### src/rtl/boolean_vector_sequencer_pkg.sv
// +----------------------------------------------------------------------+
// | boolean_seq_pkg: shared types and code-sequencing helpers             |
// | for the Boolean-circuit vector sequencer.           Revision: 1.0     |
// +----------------------------------------------------------------------+
`default_nettype none

package boolean_seq_pkg;

  localparam int SIG_W = 16;
  localparam int VEC_W = 4;
  localparam logic [SIG_W-1:0] POLY_DEFAULT = 16'h1021;

  typedef enum logic [1:0] {
    ST_IDLE   = 2'd0,
    ST_DRIVE  = 2'd1,
    ST_SAMPLE = 2'd2,
    ST_DONE   = 2'd3
  } state_e;

  function automatic logic [VEC_W-1:0] first_code(input logic skip_en,
                                                  input logic [VEC_W-1:0] skip_code);
    return (skip_en && (skip_code == '0)) ? VEC_W'(1) : '0;
  endfunction

  function automatic logic [VEC_W-1:0] last_code(input logic skip_en,
                                                 input logic [VEC_W-1:0] skip_code);
    return (skip_en && (skip_code == '1)) ? VEC_W'(14) : VEC_W'(15);
  endfunction

  // Step past the omitted code so it is never driven onto the circuit.
  function automatic logic [VEC_W-1:0] next_code(input logic [VEC_W-1:0] vec,
                                                 input logic skip_en,
                                                 input logic [VEC_W-1:0] skip_code);
    logic [VEC_W-1:0] nxt;
    nxt = vec + VEC_W'(1);
    if (skip_en && (nxt == skip_code)) begin
      nxt = vec + VEC_W'(2);
    end
    return nxt;
  endfunction

endpackage

`default_nettype wire

### src/rtl/boolean_vector_sequencer_misr.sv
// +----------------------------------------------------------------------+
// | ef_signature_misr: folds each {E,F} sample into a 16-bit signature.  |
// |                                                     Revision: 1.0     |
// +----------------------------------------------------------------------+
`default_nettype none

module ef_signature_misr
  import boolean_seq_pkg::*;
#(
  parameter logic [SIG_W-1:0] POLY = POLY_DEFAULT
) (
  input  logic             clk,
  input  logic             rst,
  input  logic             clr,
  input  logic             en,
  input  logic [1:0]       din,
  output logic [SIG_W-1:0] sig
);

  logic [SIG_W-1:0] sig_q;
  logic [SIG_W-1:0] sig_d;

  always_comb begin
    sig_d = sig_q;
    if (clr) begin
      sig_d = '0;
    end else if (en) begin
      sig_d = {sig_q[SIG_W-2:0], 1'b0}
            ^ (sig_q[SIG_W-1] ? POLY : '0)
            ^ {{(SIG_W-2){1'b0}}, din};
    end
  end

  always_ff @(posedge clk or posedge rst) begin
    if (rst) begin
      sig_q <= '0;
    end else begin
      sig_q <= sig_d;
    end
  end

  assign sig = sig_q;

endmodule

`default_nettype wire

### src/rtl/boolean_vector_sequencer.sv
// +----------------------------------------------------------------------+
// | boolean_vector_sequencer: sweeps A..D through all codes, samples E,F |
// | after each dwell and builds a response signature.   Revision: 1.0     |
// +----------------------------------------------------------------------+
`default_nettype none

module boolean_vector_sequencer
  import boolean_seq_pkg::*;
#(
  parameter int               DWELL     = 4,
  parameter bit               SKIP_EN   = 1'b0,
  parameter logic [VEC_W-1:0] SKIP_CODE = 4'b1000,
  parameter logic [SIG_W-1:0] POLY      = POLY_DEFAULT
) (
  input  logic             clk,
  input  logic             rst,
  input  logic             start,
  input  logic             pause,
  input  logic             E,
  input  logic             F,
  output logic             A,
  output logic             B,
  output logic             C,
  output logic             D,
  output logic             busy,
  output logic             done,
  output logic             sample_valid,
  output logic [VEC_W-1:0] sample_vec,
  output logic [1:0]       sample_ef,
  output logic [SIG_W-1:0] sig
);

  localparam int               CNT_W      = 8;
  localparam logic [CNT_W-1:0] CNT_LAST   = CNT_W'(DWELL - 1);
  localparam logic [VEC_W-1:0] FIRST_CODE = first_code(SKIP_EN, SKIP_CODE);
  localparam logic [VEC_W-1:0] LAST_CODE  = last_code(SKIP_EN, SKIP_CODE);

  state_e           state_q, state_d;
  logic [VEC_W-1:0] vec_q, vec_d;
  logic [CNT_W-1:0] cnt_q, cnt_d;
  logic             sample_valid_q;
  logic [VEC_W-1:0] sample_vec_q;
  logic [1:0]       sample_ef_q;
  logic             sweep_start;
  logic             in_sample;

  assign in_sample = (state_q == ST_SAMPLE);

  always_ff @(posedge clk or posedge rst) begin
    if (rst) begin
      state_q        <= ST_IDLE;
      vec_q          <= '0;
      cnt_q          <= '0;
      sample_valid_q <= 1'b0;
      sample_vec_q   <= '0;
      sample_ef_q    <= '0;
    end else begin
      state_q        <= state_d;
      vec_q          <= vec_d;
      cnt_q          <= cnt_d;
      sample_valid_q <= in_sample;
      if (in_sample) begin
        sample_vec_q <= vec_q;
        sample_ef_q  <= {E, F};
      end
    end
  end

  always_comb begin
    state_d     = state_q;
    vec_d       = vec_q;
    cnt_d       = cnt_q;
    sweep_start = 1'b0;
    case (state_q)
      ST_IDLE, ST_DONE: begin
        if (start) begin
          state_d     = ST_DRIVE;
          vec_d       = FIRST_CODE;
          cnt_d       = '0;
          sweep_start = 1'b1;
        end
      end
      ST_DRIVE: begin
        if (!pause) begin
          cnt_d = cnt_q + CNT_W'(1);
          if (cnt_q == CNT_LAST) begin
            state_d = ST_SAMPLE;
          end
        end
      end
      ST_SAMPLE: begin
        cnt_d = '0;
        if (vec_q == LAST_CODE) begin
          state_d = ST_DONE;
        end else begin
          vec_d   = next_code(vec_q, SKIP_EN, SKIP_CODE);
          state_d = ST_DRIVE;
        end
      end
      default: state_d = ST_IDLE;
    endcase
  end

  always_comb begin
    busy = (state_q == ST_DRIVE) || (state_q == ST_SAMPLE);
    done = (state_q == ST_DONE);
  end

  assign {A, B, C, D}  = vec_q;
  assign sample_valid  = sample_valid_q;
  assign sample_vec    = sample_vec_q;
  assign sample_ef     = sample_ef_q;

  ef_signature_misr #(
    .POLY (POLY)
  ) u_misr (
    .clk (clk),
    .rst (rst),
    .clr (sweep_start),
    .en  (in_sample),
    .din ({E, F}),
    .sig (sig)
  );

endmodule

`default_nettype wire

### config.mk
export PLATFORM = asap7
export DESIGN_NAME = boolean_vector_sequencer
export DESIGN_NICKNAME = d
export VERILOG_FILES = /design/src/rtl/boolean_vector_sequencer_pkg.sv /design/src/rtl/boolean_vector_sequencer_misr.sv /design/src/rtl/boolean_vector_sequencer.sv
export SDC_FILE = /design/constraint.sdc
export NUM_CORES = 1
export LEC_CHECK = 0
export ABC_AREA = 1
export ABC_CLOCK_PERIOD_IN_PS = 740
export BUFFER_PORTS_ARGS = -buffer_cell BUFx2_ASAP7_75t_R
export CAP_MARGIN = 20
export CORE_ASPECT_RATIO = 1.25
export CORE_MARGIN = 0.75
export CORE_UTILIZATION = 60
export CORNER = WC
export CTS_BUF_LIST = BUFx4_ASAP7_75t_R
export DETAILED_ROUTE_END_ITERATION = 12
export MAX_ROUTING_LAYER = M5
export PLACE_DENSITY = 0.85
export SETUP_SLACK_MARGIN = 40.0
export SYNTH_ARGS = -nofsm -noshare
export SYNTH_HDL_FRONTEND = slang
export SYNTH_SLANG_ARGS = --single-unit
### constraint.sdc
# times in ps, capacitances in fF
create_clock -name clk -period 740 [get_ports clk]
set_input_delay 111 -clock clk [delete_from_list [all_inputs] [get_ports clk]]
set_output_delay 111 -clock clk [all_outputs]
set_load 3 [all_outputs]
==> run_results.csv <==
group,metric,value,unit
outcome,outcome,"finished clean",
sta,slew_headroom,16.0,%
sta,slew_violations,0,
floorplan,start_util,61.8,%
clock_network,postCtsHoldBufs,0,
routing,dr.pass1.iters,3,
routing,vias,1948,
floorplan,die-area,71.6,µm²
sta,fmax,2060,MHz
finish,utilization,74.1,%
clock_network,cts-root-buf,"BUFx4",
setup_path,timing.rr.start,"state_q[1]",
setup_path,reg2reg_slack,275,ps
placement,dp_hpwl,368,µm
routing,drt_iter0_markers,36,
finish,layout.nets,278,
sta,final.setup.worst_slack,254,ps
finish,drive_gt1_share,27.1,%
flow_run,cap_viol_max_count,0,
clock_network,clock-sinks,37,
pwr,peakVddDrop,1.28,mV
logic_synthesis,avgSynthCellArea,0.144,µm²
floorplan,die_w,7.72,µm
global_route,grt_use_total,11.9,%
finish,syn_to_final_growth,20.0,%
logic_synthesis,synth_common_cells,"INVx1, DFFASRHQNx1, NAND2x1",
global_route,grt_pass1_vias,1827,
clock_network,cts_tree,"done",
routing,via_per_inst,5.92,
clock_network,clock_path_buffers,2,
setup_path,crit_required,629,ps
placement,dpl_worst_slack,277,ps
setup_path,r2r_cells,7,
setup_path,cp-start-kind,"register",
global_route,gr-total-overflow,0,
clock_network,clkTransAtPathRegs,33,ps
logic_synthesis,yosysTopAreaCellShare,48.4,%
logic_synthesis,synth_cells,202,
sta,setup_violations,0,
floorplan,io_pins,35,
pwr,power,164,µW
sta,period_minus_slack,486,ps
routing,drtAntennaViolNets,0,
logic_synthesis,yosysMostFrequentCell,"INVx1",
setup_path,worstSetupEndpointType,"output port",
pwr,pwr_density_cell,4710,mW/mm²
sta,finClkSkew,6.18,ps
setup_path,cp.arrival,375,ps
sta,final.setup.tns,0,ps
logic_synthesis,synth-main-ff-cell,"DFFASRHQNx1",
finish,design_area,34.8,µm²
logic_synthesis,yosysWarnings,1,
floorplan,design.core.area,46.9,µm²
setup_path,critPathLaunch,"state_q[1]",
clock_network,ctsResizeCount,0,
sta,worst_pin_slew,269,ps
pwr,leakage,352,nW
setup_path,r2r_end,"cnt_q[6]",
routing,finalWirelength,482,µm
routing,route.detailed.drc,0,
global_route,grt_pass1_wl,810,µm
routing,wl_per_cell,1.47,µm
finish,instances_no_fill,329,
logic_synthesis,ys_async_sr_fraction,100,%
logic_synthesis,synth.area.top_cells,"DFFASRHQNx1, OAI21x1, NAND2x1, INVx1, AO22x2",
floorplan,rows,28,
clock_network,clkLatencyLatePin,80,ps
sta,whs,67.1,ps
finish,num_antenna_cells,0,
placement,globalplace.congestion,0.569,
global_route,grt_max_degree,38,
logic_synthesis,netlist_area,29.0,µm²
setup_path,crit_path_max_fanout,13,
logic_synthesis,seq_area_frac_synth,48.4,%
sta,timing.final.crit_share,65.7,%
setup_path,crit_type,"register to output port",
sta,rsz0062_at_grt,"no",
logic_synthesis,ys_types,26,
floorplan,fp.dieH,9.27,µm
sta,hold_viol_final,0,
clock_network,cts_made_buffers,5,
clock_network,cts_setup_buffers,0,
placement,portBuffers,34,
logic_synthesis,synth_top_area_cell,"DFFASRHQNx1",
logic_synthesis,synth_seq_cells,37,
worst_hold_path,hp-class,"input port to register",
finish,nFillCells,264,
placement,placed_area,34.1,µm²
clock_network,htree_levels,2,
placement,place_inst,321,
setup_path,crit_end,"busy",
worst max-delay path, cell delays in order, from the launching register on:
cell and delay [ps]:
DFFASRHQNx1 128, INVx2 41, NAND2x2 47, NAND2x2 36, BUFx2 42
layout make-up:
cell class | count | area [µm²] | area share, %
tie cells | 37 | 1.62 | 4.65
flip-flops and latches | 37 | 14.0 | 40.3
multi-input cells | 115 | 12.4 | 35.6
repair buffers | 34 | 2.48 | 7.12
clock buffers | 6 | 0.612 | 1.76
clock inverters | 2 | 0.117 | 0.335
well taps | 56 | 1.63 | 4.69
inverters | 42 | 1.91 | 5.49
cells in the final DEF, fill, tap and decap left out, types with 9 or more instances in the layout:
| cell | netlist | routed |
|---|---|---|
| INVx1 | 39 | 38 |
| DFFASRHQNx1 | 37 | 37 |
| TIEHIx1 | 1 | 37 |
| BUFx2 | 4 | 34 |
| NAND2x1 | 23 | 23 |
| OAI21x1 | 21 | 21 |
| AO21x1 | 13 | 13 |
| NOR2x1 | 12 | 12 |
| AO22x2 | 9 | 9 |
how the worst min path moves through the flow:
stage | startpoint | end | slack [ps] | cells past startpoint
after detailed placement | u_misr.sig[5] | u_misr.sig[5] | 82 | 1
after CTS | pause | cnt_q[0] | 65 | 3
after global placement | u_misr.sig[12] | u_misr.sig[12] | 82 | 1
after global routing | pause | cnt_q[0] | 65 | 3
after floorplan | u_misr.sig[5] | u_misr.sig[5] | 79 | 1
final | pause | cnt_q[0] | 67 | 3
where the power goes:
part,internal (mW),switching [mW]
sequential,0.0457,0.00986
clock,0.0120,0.0150
combinational,0.0305,0.0504
total,0.0881,0.0753
metal layers:
layer | global-route usage [%] | wire length [µm] | vias up
M7 | - | 0 | -
M4 | 2.49 | 36 | 23
M5 | 3.49 | 19 | 0
M2 | 18.9 | 168 | 1090
M1 | - | - | 739
M3 | 19.4 | 258 | 96
M6 | - | 0 | 0
cell families after synthesis:
| logic type | Yosys count | share of synthesized area [%] |
|---|---|---|
| compound gates | 57 | 22.5 |
| simple gates | 55 | 18.6 |
| buf+inv | 49 | 8.75 |
| flops | 37 | 48.4 |
| xor+xnor | 3 | 1.66 |
| other cells | 1 | 0.151 |
registers in the layout, indices dropped and copies added (netlist names):
register / flops
sample_ef: 2
u_misr.sig: 16
sample_valid: 1
state_q: 2
vec_q: 4
sample_vec: 4
cnt_q: 8
Power figures use the tool's default switching activity.
